<file path="src/rtl/toggle_rx_pkg.sv">
// Shared constants and helpers for the toggle event receiver.
// Provides clog2, channel-index width derivation and the synchroniser depth floor.
package toggle_rx_pkg;

  localparam int SYNC_STAGES_MIN = 2;

  function automatic int clog2(input int v);
    int r;
    r = 0;
    while ((1 << r) < v) r++;
    return r;
  endfunction

  function automatic int ch_width(input int n);
    return (n > 1) ? clog2(n) : 1;
  endfunction

endpackage

</file>
<file path="src/rtl/toggle_event_rx_sync.sv">
// Single-bit N-flop synchroniser with no reset.
// Ports: clk, d (async input), q (synchronised output).
module sync_nff #(
  parameter int STAGES = 2
) (
  input  logic clk,
  input  logic d,
  output logic q
);

  logic [STAGES-1:0] ff_q;
  logic [STAGES-1:0] ff_d;

  always_comb begin
    ff_d = {ff_q[STAGES-2:0], d};
  end

  always_ff @(posedge clk) begin
    ff_q <= ff_d;
  end

  assign q = ff_q[STAGES-1];

endmodule

</file>
<file path="src/rtl/toggle_event_rx.sv">
// Multi-channel toggle event receiver: sync, edge detect, pending counters,
// round-robin valid/ready output. Ports: clk, reset, tog_in, evt_*, overflow,
// ovf_clr, pending_any.
module toggle_event_rx
  import toggle_rx_pkg::*;
#(
  parameter int CHANNELS    = 4,
  parameter int SYNC_STAGES = 2,
  parameter int CNT_W       = 4,
  localparam int CH_W       = ch_width(CHANNELS)
) (
  input  logic                clk,
  input  logic                reset,
  input  logic [CHANNELS-1:0] tog_in,
  output logic                evt_valid,
  input  logic                evt_ready,
  output logic [CH_W-1:0]     evt_chan,
  output logic [CHANNELS-1:0] evt_pulse,
  output logic [CHANNELS-1:0] overflow,
  input  logic                ovf_clr,
  output logic                pending_any
);

  if (SYNC_STAGES < SYNC_STAGES_MIN || CHANNELS < 1 || CNT_W < 1) begin : g_bad
    $error("toggle_event_rx: illegal parameters");
  end

  localparam logic [CNT_W-1:0] CNT_MAX = '1;

  logic [CHANNELS-1:0] sync_last;
  logic [CHANNELS-1:0] det;
  logic [CHANNELS-1:0] prev_q, prev_d;
  logic [CHANNELS-1:0] pulse_q, pulse_d;
  logic [CHANNELS-1:0] ovf_q, ovf_d;
  logic [CHANNELS-1:0] ovf_set;
  logic [CNT_W-1:0]    pend_q [CHANNELS];
  logic [CNT_W-1:0]    pend_d [CHANNELS];
  logic [CH_W-1:0]     ptr_q, ptr_d;
  logic [CH_W-1:0]     chan_q, chan_d;
  logic                valid_q, valid_d;
  logic                pany_q, pany_d;
  logic                grant_vld;
  logic [CH_W-1:0]     grant_ch;
  logic                load_en;
  logic                load;

  for (genvar g = 0; g < CHANNELS; g++) begin : g_sync
    sync_nff #(.STAGES(SYNC_STAGES)) u_sync (
      .clk (clk),
      .d   (tog_in[g]),
      .q   (sync_last[g])
    );
  end

  assign det = sync_last ^ prev_q;

  // Round-robin: first non-empty channel after the last grant.
  always_comb begin
    int idx;
    idx       = 0;
    grant_vld = 1'b0;
    grant_ch  = '0;
    for (int o = 1; o <= CHANNELS; o++) begin
      idx = (int'(ptr_q) + o) % CHANNELS;
      if (!grant_vld && pend_q[idx] != '0) begin
        grant_vld = 1'b1;
        grant_ch  = CH_W'(idx);
      end
    end
  end

  assign load_en = !valid_q || evt_ready;
  assign load    = load_en && grant_vld;

  // A detect and a grant in the same cycle cancel out.
  always_comb begin
    logic take;
    take    = 1'b0;
    ovf_set = '0;
    pany_d  = 1'b0;
    for (int i = 0; i < CHANNELS; i++) begin
      pend_d[i] = pend_q[i];
      take      = load && (grant_ch == CH_W'(i));
      if (det[i] && !take) begin
        if (pend_q[i] == CNT_MAX) ovf_set[i] = 1'b1;
        else pend_d[i] = pend_q[i] + 1'b1;
      end else if (take && !det[i]) begin
        pend_d[i] = pend_q[i] - 1'b1;
      end
      if (pend_d[i] != '0) pany_d = 1'b1;
    end
  end

  always_comb begin
    prev_d  = sync_last;
    pulse_d = det;
    ovf_d   = (ovf_clr ? '0 : ovf_q) | ovf_set;
    valid_d = valid_q;
    chan_d  = chan_q;
    ptr_d   = ptr_q;
    if (load_en) begin
      valid_d = grant_vld;
      if (grant_vld) begin
        chan_d = grant_ch;
        ptr_d  = grant_ch;
      end
    end
  end

  // History tracks sync output during reset too, so a
  // level already high at release is not an event.
  always_ff @(posedge clk) begin
    prev_q <= prev_d;
    if (reset) begin
      pulse_q <= '0;
      ovf_q   <= '0;
      valid_q <= 1'b0;
      chan_q  <= '0;
      ptr_q   <= CH_W'(CHANNELS - 1);
      pany_q  <= 1'b0;
      for (int i = 0; i < CHANNELS; i++) pend_q[i] <= '0;
    end else begin
      pulse_q <= pulse_d;
      ovf_q   <= ovf_d;
      valid_q <= valid_d;
      chan_q  <= chan_d;
      ptr_q   <= ptr_d;
      pany_q  <= pany_d;
      for (int i = 0; i < CHANNELS; i++) pend_q[i] <= pend_d[i];
    end
  end

  assign evt_valid   = valid_q;
  assign evt_chan    = chan_q;
  assign evt_pulse   = pulse_q;
  assign overflow    = ovf_q;
  assign pending_any = pany_q;

endmodule

</file>
<file path="config.mk">
export PLATFORM = asap7
export DESIGN_NAME = toggle_event_rx
export DESIGN_NICKNAME = d
export VERILOG_FILES = /design/src/rtl/toggle_rx_pkg.sv /design/src/rtl/toggle_event_rx_sync.sv /design/src/rtl/toggle_event_rx.sv
export SDC_FILE = /design/constraint.sdc
export NUM_CORES = 1
export LEC_CHECK = 0
export BUFFER_PORTS_ARGS = -buffer_cell BUFx2_ASAP7_75t_R
export CAP_MARGIN = 0
export CORE_MARGIN = 1
export CORE_UTILIZATION = 55
export CORNER = TC
export CTS_CLUSTER_SIZE = 40
export DETAILED_ROUTE_END_ITERATION = 8
export GPL_ROUTABILITY_DRIVEN = 0
export PLACE_DENSITY = 0.82
export RECOVER_POWER = 100
export SETUP_SLACK_MARGIN = 30.0
export SLEW_MARGIN = 10
export SYNTH_ARGS = -nofsm -noshare
export SYNTH_HDL_FRONTEND = slang
export SYNTH_SLANG_ARGS = --single-unit
</file>
<file path="constraint.sdc">
# times in ps, capacitances in fF
create_clock -name clk -period 360 [get_ports clk]
set_input_delay 36 -clock clk [delete_from_list [all_inputs] [get_ports clk]]
set_output_delay 36 -clock clk [all_outputs]
set_load 1 [all_outputs]
</file>
# Word level (Yosys, flattened, before mapping)
# Memories as Yosys holds them, arrays and structs flattened.
# Index checks and enable logic that the tools add are counted.
word_totals:
  ff_bits: 26
  n_memories: 1
  mem_bits_rw: 16
  wordCells: 116
op_classes:
  n_addsub: 12
  n_bitwise: 6
  n_reduce_logical: 39
  n_mux: 40
  n_eq_ne: 7
memory_table:
  columns: ["name", "depth", "word_bits", "rd", "rd_clocked_by_memory_dff", "write_ports", "line_no", "rtl"]
  rows:
  - ["pend_q", 4, 4, 8, 0, 4, "toggle_event_rx.sv:36", "logic [CNT_W-1:0] pend_q [CHANNELS];"]
op_table:
  columns: ["operator", "count"]
  rows:
  - ["4-bit two-way mux", 17]
  - ["4-bit nonzero test", 8]
  - ["1-bit two-way mux", 19]
  - ["4-bit by 1-bit adder with 4-bit output (second input constant)", 4]
  - ["4-bit equality test (second input constant)", 4]
  - ["1-bit logical AND", 16]
  - ["4-bit by 1-bit subtractor with 4-bit output (second input constant)", 4]
  - ["1-bit zero test", 12]
  - ["2-bit two-way mux", 4]
  - ["2-bit by 1-bit adder with 2-bit output (second input constant)", 2]
  - ["2-bit adder (second input constant)", 2]
  - ["2-bit equality test (second input constant)", 2]
  - ["1-bit bitwise OR", 4]
  - ["4-bit bitwise OR", 1]
  - ["4-bit bitwise XOR", 1]
  - ["2-bit by 1-bit equality test with 1-bit output (second input constant)", 1]
  - ["2-bit zero test", 1]
  - ["2-bit AND reduction", 1]
  - ["1-bit logical OR", 1]

# Depth between registers and ports, before layout
# Gate-level depths: netlist (run 1).
# An unclocked memory read counts as a cell.
depth:
  ltp_word: 23
  depth_mapped: 13
  ltp_nobuf: 10

# Hierarchy
# From an unflattened synthesis (run 1), not the netlist that was laid out.
unflattened:
  hier_cells: 326
  hier_area_um2: 41.014
by_module_without_submodules:
  columns: ["module", "area_each_um2", "cells_per_inst", "instances"]
  rows:
  - ["toggle_event_rx", 38.098, 310, 1]
  - ["sync_nff", 0.729, 4, 4]

# Least setup slack after synthesis (run 1)
# OpenSTA, ideal clock, no wires.
synth_timing:
  path_type: "register to register"
  start: "memory pend_q[0][2]"
  end: "register pany_q (netlist: pending_any)"
  setup_ps: 21.5
  synth_period_minus_slack_ps: 414.0
  path_buffers: 2
  slack_ps: -54.0
  arrival_time_ps: 392.5
  stages_incl_launch_ff: 13
  cell_sequence: "DFFHQNx1 -> AND4x1 -> BUFx6f -> AND5x2 -> AOI211x1 -> OA21x2 -> BUFx6f -> AND2x2 -> AND3x2 -> AO32x1 -> OA22x2 -> AND5x1 -> AOI21x1"
synth_lines:
  columns: ["item", "line_no", "rtl"]
  rows:
  - ["start: declaration", "toggle_event_rx.sv:36", null]
  - ["end signal: assignment", "toggle_event_rx.sv:128", "pany_q <= pany_d;"]
  - ["end: declaration", "toggle_event_rx.sv:41", "logic pany_q, pany_d;"]

==> results of run 1 <==
-- metal layers --
metal  global-route usage, %  routed length (um)
M7                         0                   0
M6                         0                   0
M5                      2.14                  18
M4                      1.95                  70
M3                      18.2                 386
M2                      19.4                 276
-- metrics by stage --
step | worst slack (ps) | instance area (um2) | util (%)
4_1_cts | -38.5 | 47.4 | 70.8
3_5_place_dp | -48.7 | 45.3 | 67.7
6_report | -40.2 | 47.9 | 71.5
2_1_floorplan | -49.8 | 38.4 | -
3_3_place_gp | -42.8 | 45.3 | 67.7
5_1_grt | -49.5 | 47.9 | 71.5
-- worst min-delay path: stages --
cell,delay (ps)
BUFx2,13
OR2x2,21
AOI21x1,11
-- layout make-up --
cell class | count | area (um2) | area share, %
Clock buffer | 8 | 0.627 | 1.31
Timing Repair Buffer | 95 | 8.21 | 17.1
Sequential cell | 44 | 12.8 | 26.8
Inverter | 46 | 2.06 | 4.29
Tap cell | 60 | 1.75 | 3.65
Multi-Input combinational cell | 204 | 22.4 | 46.8
-- synthesized netlist by cell type, types with 3 or more instances --
cell type / count / share of area [%]
OAI21x1: 4 / 1.2
NAND3x1: 3 / 1.3
OR3x1: 15 / 3.4
BUFx6f: 4 / 1.5
AND2x2: 12 / 2.8
AND4x2: 4 / 1.2
OA21x2: 11 / 3.0
DFFHQNx1: 44 / 34
AO22x1: 3 / 1.0
OA211x2: 4 / 1.2
AO21x1: 15 / 3.4
NOR3x1: 3 / 1.3
AND5x1: 7 / 2.1
BUFx2: 6 / 1.1
OR2x2: 10 / 2.3
AOI21x1: 10 / 3.1
AO32x1: 3 / 0.92
NOR2x1: 28 / 6.4
INVx1: 46 / 5.3
NAND2x1: 12 / 2.8
XNOR2x2: 5 / 2.1
OA22x2: 4 / 1.5
AND3x1: 14 / 3.2
AND4x1: 9 / 2.4
OR4x1: 3 / 0.80
AO221x1: 6 / 2.3
AOI211x1: 5 / 2.3
-- worst min-delay path by stage --
stage                                             endpoint
final                               evt_valid$_SDFFE_PP0P_
after CTS                           evt_valid$_SDFFE_PP0P_
after global routing      g_sync[2].u_sync.ff_q[0]$_DFF_P_
after floorplan           g_sync[0].u_sync.ff_q[0]$_DFF_P_
after detailed placement  g_sync[0].u_sync.ff_q[0]$_DFF_P_
after global placement    g_sync[2].u_sync.ff_q[0]$_DFF_P_
-- sequential cells by signal, summed over array words and instances (netlist names), named ones only --
register            flops
evt_chan                2
evt_pulse               4
evt_valid               1
g_sync.u_sync.ff_q      8
overflow                4
pend_q                 16
pending_any             1
prev_q                  4
ptr_q                   2
-- cell families (layout without fill, tap and decap cells) --
| logic type | count (synthesis) | in the layout |
|---|---|---|
| xor+xnor | 5 | 5 |
| buf+inv | 59 | 149 |
| compound gates | 72 | 72 |
| simple gates | 126 | 127 |
| flops | 44 | 44 |
-- placed cells by master (no fill, tap or decap), drive strengths merged, types with 3 or more instances in the layout --
cell type,Yosys,final
AO22,3,3
BUF,13,103
AND5,8,8
INV,46,46
OA211,4,4
OA21,11,11
OR3,15,15
AO32,3,3
AND2,14,14
AND3,16,16
AO21,16,16
AO221,6,6
NAND2,12,12
XNOR2,5,5
AND4,13,13
NOR2,28,28
NOR3,3,3
AOI21,10,10
OR2,10,11
DFFHQN,44,44
OR4,3,3
OAI21,4,4
AOI211,5,5
OA22,4,4
NAND3,3,3
-- timing repair --
action / 4_1_cts / 5_1_grt
hold endpoints to repair: 4 / 0
hold buffers: 8 / 0
pin swaps: 9 / 20
setup endpoints to repair: 20 / 20
gates resized for setup: 6 / 3
cloned: 0 / 1
setup buffers: 7 / 4
==> flow_summary.yaml, run 1 <==
die:
  io_pins: 20
  row_count: 30
  die_h_um: 10.3
  initial_utilization_pct: 56.8
  core_um2: 66.9
  die_x_um: 10.3
  die_area_um2: 106
finish:
  layout-drive-gt1-share_pct: 42.8
  syn2layout_area_growth_pct: 25.9
  antennaDiodeCount: 0
  fillerInstances: 339
  final_cells: 457
  layout.nets: 404
timing:
  report.final.slew_viol_count: 0
  fin_crit_sh_pct: 111
  final.setup_skew_ps: 5.50
  fmax_ghz: 2.50
  tightest_slew_ps: 98.7
  fin_crit_ps: 400
  rsz0062_at_grt: "yes"
  final.setup.worst_slack_ps: -40.2
  worst_hold_slack_ps: 7.69
  setup_tns_ps: -190
  setup_viol: 9
  slew_headroom_pct: 69.2
  hold_viol: 0
synthesis:
  synth_xor_area_share_pct: 2.11
  synth-seq-area-share_pct: 33.7
  yosys_warnings: 1
  yosys.area_share.simple_pct: 32.4
  synth_comb_area_leader: "simple AND/OR/NAND/NOR gates"
  synthAdderAreaFrac_pct: 0
  synth_cell_types: 38
  syn-cell-area_um2: 38.0
  synth_cells: 306
  postSynthAreaPerCell_um2: 0.124
  synth_seq_cells: 44
  async_reset_ff_share_pct: 0
  syn_nets: 314
  synth-compound-area-share_pct: 23.0
  synthFlopType: "DFFHQNx1"
min_path:
  min_from: "evt_ready"
  whs_path_depth: 3
  hp-class: "in2reg"
place:
  port_buffers: 19
  post-place-cells: 429
  dp_hpwl_um: 582
job:
  max_cap_viol_count: 0
worst_setup_path:
  crit_type: "reg2reg"
  cp-end-kind: "flop"
  worstPathCellList: "AND4x2, AND5x2, AOI211x1, OA21x2, AND2x4, AO21x2, OR3x1, AOI22x1, AND5x1, AOI21x1"
  cpPeakStageDelay_ps: 66
  worst-path-buf-inv: 0
  cp.depth: 10
  cp-startpoint: "pend_q[0][0]$_SDFF_PP0_"
  r2r_end: "pending_any$_SDFF_PP0_"
  reg2reg_from: "pend_q[0][0]$_SDFF_PP0_"
  r2r_cells: 10
  crit_family: "simple AND/OR/NAND/NOR gates"
  ff2ff_setup_slack_ps: -40
  cp_data_arrival_time_ps: 453
  critPathRequiredTime_ps: 413
  endpoint: "pending_any$_SDFF_PP0_"
  cp-start-kind: "flop"
  crit_slowest_cell: "DFFHQNx1"
  cp_max_fo: 8
global_routing:
  grt_pass1_vias: 2733
  gr-total-overflow: 0
  grt_pass1_wl_um: 1210
  grt_usage_pct: 8.65
  grt_max_degree: 18
clocking:
  clock-sinks: 44
  htree_levels: 2
  root_buffer: "BUFx2"
  clkTransAtPathRegs_ps: 39
  cts_buffers: 5
  clockBufferDepth: 2
  cts_tree: "built"
  insertion_delay_ps: 56
outcome:
  failed_checks: "setup timing"
  status: "finished, violations left"
routing:
  drt_iter0_drc: 69
  wl_per_cell_um: 1.65
  vias: 3005
  viasPerCell: 6.58
  wl_um: 752
  drc_errors: 0
  drt_pass1_iterations: 4
  antenna_left: 0
Power of run 1 is left out: the tool's default activity adds up to more than one toggle a clock period on the data nets, which glitch-free logic cannot reach.
==> inputs of run 2 (changes only) <==
--- a/config.mk
+++ b/config.mk
@@ -8,12 +8,13 @@
 export BUFFER_PORTS_ARGS = -buffer_cell BUFx2_ASAP7_75t_R
 export CAP_MARGIN = 0
 export CORE_MARGIN = 1
-export CORE_UTILIZATION = 55
+export CORE_UTILIZATION = 50
 export CORNER = TC
+export CTS_CLUSTER_DIAMETER = 40
 export CTS_CLUSTER_SIZE = 40
 export DETAILED_ROUTE_END_ITERATION = 8
 export GPL_ROUTABILITY_DRIVEN = 0
-export PLACE_DENSITY = 0.82
+export PLACE_DENSITY = 0.77
 export RECOVER_POWER = 100
 export SETUP_SLACK_MARGIN = 30.0
 export SLEW_MARGIN = 10
==> flow_summary.yaml, run 2 (synthesis results as in run 1) <==
outcome:
  status: "finished, violations left"
  failed_checks: "setup timing"
finish:
  fillerInstances: 381
  final_cell_area_um2: 49.4
  regMostFlops: "pend_q"
  layout_common_cells: "BUFx3 (70), INVx1 (44), DFFHQNx1 (44)"
  layout-drive-gt1-share_pct: 45.2
  antennaDiodeCount: 0
  layout.nets: 414
  largest_reg_flops: 16
  final_common_cell: "BUFx3"
  syn2layout_area_growth_pct: 29.9
  largestRegisters: "pend_q (16), g_sync.u_sync.ff_q (8)"
routing:
  wl_per_cell_um: 1.57
  drt_iter0_drc: 64
  viasPerCell: 6.49
  antenna_left: 0
  m2_length_um: 266
  vias: 3059
  wl_m3_um: 394
  wl_um: 741
  m4RoutedLength_um: 63
  drt_pass1_iterations: 3
  drc_errors: 0
worst_setup_path:
  ff2ff_setup_slack_ps: -38
  cp-start-kind: "flop"
  cpPeakStageDelay_ps: 66
  reg2reg_from: "pend_q[0][0]$_SDFF_PP0_"
  worst-path-buf-inv: 0
  cp.depth: 10
  cp-startpoint: "pend_q[0][0]$_SDFF_PP0_"
  cp_data_arrival_time_ps: 450
  crit_slowest_cell: "DFFHQNx1"
  r2r_cells: 10
  crit_family: "simple AND/OR/NAND/NOR gates"
  cp_max_fo: 7
  worstPathCellList: "AND4x2, AND5x2, AOI211x1, OA21x2, AND2x4, AO21x2, OR3x1, NAND3x1, AND5x1, AOI21x1"
  endpoint: "pending_any$_SDFF_PP0_"
  r2r_end: "pending_any$_SDFF_PP0_"
  critPathRequiredTime_ps: 412
  crit_type: "reg2reg"
  cp-end-kind: "flop"
global_routing:
  grt_pass1_wl_um: 1240
  grt_max_degree: 19
  grt_pass1_vias: 2834
  gr-total-overflow: 0
  grt_usage_pct: 8.37
timing:
  fmax_ghz: 2.52
  fin_crit_sh_pct: 110
  fin_crit_ps: 398
  slew_headroom_pct: 68.3
  setup_viol: 9
  report.final.slew_viol_count: 0
  final.setup.worst_slack_ps: -37.6
  tightest_slew_ps: 101
  rsz0062_at_grt: "yes"
  hold_viol: 0
  final.setup_skew_ps: 6.09
clocking:
  cts_buffers: 5
  htree_levels: 2
  insertion_delay_ps: 57
  cts_tree: "built"
  root_buffer: "BUFx2"
  clkTransAtPathRegs_ps: 42
  clockBufferDepth: 2
  clock-sinks: 44
die:
  initial_utilization_pct: 50.6
  die_x_um: 10.7
  die_area_um2: 115
  io_pins: 20
  die_h_um: 10.7
  row_count: 32
  core_um2: 75.1
place:
  dpl_cell_area_um2: 45.2
  port_buffers: 19
  dp_hpwl_um: 565
job:
  max_cap_viol_count: 0
min_path:
  hp-class: "in2reg"
==> run 2: changes by cell type in the layout (fill, tap and decap cells not counted), moves of 2 or more <==
cell,previous run,this run
BUFx2,34,32
BUFx3,63,70
BUFx6f,5,9
NAND2x1,12,10
NAND2x2,0,2
==> run 2: cell type report <==
cell class | instances | area (um2) | area share, %
Multi-Input combinational cell | 203 | 22.6 | 45.7
Sequential cell | 44 | 12.8 | 26.0
Timing Repair Buffer | 106 | 9.40 | 19.0
Inverter | 46 | 2.06 | 4.16
Tap cell | 64 | 1.87 | 3.78
Clock buffer | 7 | 0.598 | 1.21
Clock inverter | 1 | 0.0729 | 0.148
==> run 2: timing repair <==
action,in CTS,in global routing
endpoints found under the hold margin,4,0
endpoints found under the setup margin,20,20
cloned,0,0
pin swaps,26,15
setup buffers,17,8
hold buffers,8,0
resized for setup,8,9
==> run 2: worst reg2reg max path, stage by stage, from the launching register on <==
cell      delay, ps
DFFHQNx1         66
AND4x2           52
AND5x2           41
AOI211x1         16
OA21x2           42
AND2x4           32
AO21x2           32
OR3x1            32
NAND3x1          25
AND5x1           43
AOI21x1          11
==> run 2: per-stage QoR <==
step | setup TNS (ps) | utilization (%) | worst slack (ps) | cells | hold slack [ps]
2_1_floorplan | -166 | - | -49.8 | 306 | 25.4
3_3_place_gp | -232 | 60.2 | -44.1 | 430 | 41.7
3_5_place_dp | -294 | 60.2 | -50.0 | 430 | 41.7
4_1_cts | -136 | 64.3 | -32.6 | 463 | 5.15
5_1_grt | -284 | 65.8 | -43.9 | 471 | 3.55
6_report | -178 | 65.8 | -37.6 | 471 | 7.20
==> run 2: how the worst min path moves through the flow <==
stage,from,to,slack (ps),depth (start not counted)
finish,tog_in[0],g_sync[0].u_sync.ff_q[0]$_DFF_P_,7,3
CTS,tog_in[0],g_sync[0].u_sync.ff_q[0]$_DFF_P_,5,3
detailed placement,tog_in[0],g_sync[0].u_sync.ff_q[0]$_DFF_P_,42,1
global route,tog_in[0],g_sync[0].u_sync.ff_q[0]$_DFF_P_,4,3
floorplan,tog_in[0],g_sync[0].u_sync.ff_q[0]$_DFF_P_,25,0
global placement,tog_in[3],g_sync[3].u_sync.ff_q[0]$_DFF_P_,42,1
==> run 2: layer usage <==
layer / share of wire (%) / track usage (%)
M2: 36 / 18.1
M4: 8.5 / 1.59
M5: 2.3 / 2.14
M6: 0 / 0
M3: 53 / 18.5
M7: 0 / 0
Power of run 2 is left out for the same reason.
==> inputs of run 3 (changes only) <==
--- a/config.mk
+++ b/config.mk
@@ -7,14 +7,15 @@
 export LEC_CHECK = 0
 export BUFFER_PORTS_ARGS = -buffer_cell BUFx2_ASAP7_75t_R
 export CAP_MARGIN = 0
+export CORE_ASPECT_RATIO = 0.6
 export CORE_MARGIN = 1
-export CORE_UTILIZATION = 50
+export CORE_UTILIZATION = 52
 export CORNER = TC
 export CTS_CLUSTER_DIAMETER = 40
 export CTS_CLUSTER_SIZE = 40
 export DETAILED_ROUTE_END_ITERATION = 8
 export GPL_ROUTABILITY_DRIVEN = 0
-export PLACE_DENSITY = 0.77
+export PLACE_DENSITY = 0.79
 export RECOVER_POWER = 100
 export SETUP_SLACK_MARGIN = 30.0
 export SLEW_MARGIN = 10
==> flow_summary.yaml, run 3 (synthesis results as in run 1) <==
clocking:
  cts_tree: "built"
  clockBufferDepth: 2
  root_buffer: "BUFx4"
  clkTransAtPathRegs_ps: 25
  clock-sinks: 44
  insertion_delay_ps: 58
  cts_buffers: 5
  htree_levels: 2
finish:
  layout.nets: 415
  regMostFlops: "pend_q"
  layout_common_cells: "BUFx3 (74), INVx1 (44), DFFHQNx1 (44)"
  largestRegisters: "pend_q (16), g_sync.u_sync.ff_q (8)"
  final_cells: 456
  largest_reg_flops: 16
  layout-drive-gt1-share_pct: 45.6
  antennaDiodeCount: 0
  final_util_pct: 69.2
  final_common_cell: "BUFx3"
  syn2layout_area_growth_pct: 29.3
global_routing:
  grt_pass1_vias: 2801
  grt_usage_pct: 8.98
  grt_max_degree: 16
  grt_pass1_wl_um: 1290
  gr-total-overflow: 0
timing:
  final.setup_skew_ps: 3.96
  final.setup.worst_slack_ps: -40.9
  slew_headroom_pct: 73.3
  hold_viol: 0
  report.final.slew_viol_count: 0
  setup_viol: 14
  fmax_ghz: 2.49
  worst_hold_slack_ps: 7.96
  tightest_slew_ps: 85.4
  fin_crit_ps: 401
  fin_crit_sh_pct: 111
  rsz0062_at_grt: "yes"
worst_setup_path:
  cp_data_arrival_time_ps: 453
  critPathRequiredTime_ps: 412
  r2r_cells: 10
  crit_type: "reg2reg"
  cp-start-kind: "flop"
  cp_max_fo: 7
  cp-end-kind: "flop"
routing:
  wl_um: 812
  antenna_left: 0
  drt_pass1_iterations: 4
  drc_errors: 0
  drt_iter0_drc: 39
  viasPerCell: 7.03
  wl_per_cell_um: 1.78
  vias: 3205
outcome:
  status: "finished, violations left"
  failed_checks: "setup timing"
die:
  die_x_um: 13.0
  io_pins: 20
  row_count: 24
  initial_utilization_pct: 53.6
  die_h_um: 8.63
  core_um2: 71.0
  die_area_um2: 112
place:
  port_buffers: 19
  pre_cts_slack_ps: -51.0
  dp_hpwl_um: 614
  post-place-cells: 422
min_path:
  whs_path_depth: 3
  hp-class: "in2reg"
job:
  max_cap_viol_count: 0
-- run 3: cell count changes in the layout (fill, tap and decap cells not counted) --
| cell | delta |
|---|---|
| BUFx4f | -1 |
| BUFx6f | -3 |
| INVx3 | -2 |
| NAND2x1 | -1 |
| AND5x2 | +1 |
| BUFx4 | +5 |
| BUFx3 | +4 |
| AO21x2 | -1 |
| INVx4 | +1 |
| NAND2x2 | +1 |
| AO21x1 | +1 |
| AND5x1 | -1 |
| BUFx2 | -3 |
-- run 3: critical path: stages, from the launching register on --
cell	delay (ps)
DFFHQNx1	58
AND4x2	55
AOI211x1	36
AO21x1	33
OA21x2	38
AND2x4	30
AND3x4	26
AO221x1	32
NAND3x1	26
AND5x1	44
AOI21x1	12
-- run 3: path summary, 6_finish.rpt --
kind / endpoint / slack (ps) / start
max: pending_any$_SDFF_PP0_ / -41 / pend_q[3][3]$_SDFF_PP0_
min: evt_valid$_SDFFE_PP0P_ / 8 / evt_ready
max reg2reg: pending_any$_SDFF_PP0_ / -41 / pend_q[3][3]$_SDFF_PP0_
min reg2reg: g_sync[1].u_sync.ff_q[1]$_DFF_P_ / 43 / g_sync[1].u_sync.ff_q[0]$_DFF_P_
-- run 3: repair_timing --
action                                  in CTS  in global routing
setup buffers                               13                  5
hold buffers                                 8                  0
endpoints found under the setup margin      20                 22
pin swaps                                   24                 23
gates resized for setup                      7                  9
endpoints found under the hold margin        4                  0
-- run 3: cell type report --
class	instances	area, um2
multi-input cells	203	22.8
repair buffers	107	9.32
clock buffers	8	0.773
fillers	375	21.9
well taps	48	1.40
inverters	46	2.07
flip-flops and latches	44	12.8
-- run 3: stage by stage --
step / cell area (um2) / TNS, ps
5_1_grt: 49.2 / -379
2_1_floorplan: 38.4 / -166
3_3_place_gp: 45.4 / -278
4_1_cts: 48.3 / -177
6_report: 49.2 / -241
3_5_place_dp: 45.4 / -343
-- run 3: metal layers --
| layer | global-route usage, % | vias up | part of all wire [%] | wire, um |
|---|---|---|---|---|
| M7 | 0 | - | 0 | 0 |
| M6 | 0 | 0 | 0 | 0 |
| M5 | 1.69 | 0 | 1.6 | 13 |
| M4 | 3.06 | 18 | 14 | 112 |
| M3 | 15.0 | 222 | 43 | 346 |
| M2 | 24.3 | 1697 | 42 | 339 |
| M1 | - | 1268 | - | - |
Power of run 3 is left out for the same reason.
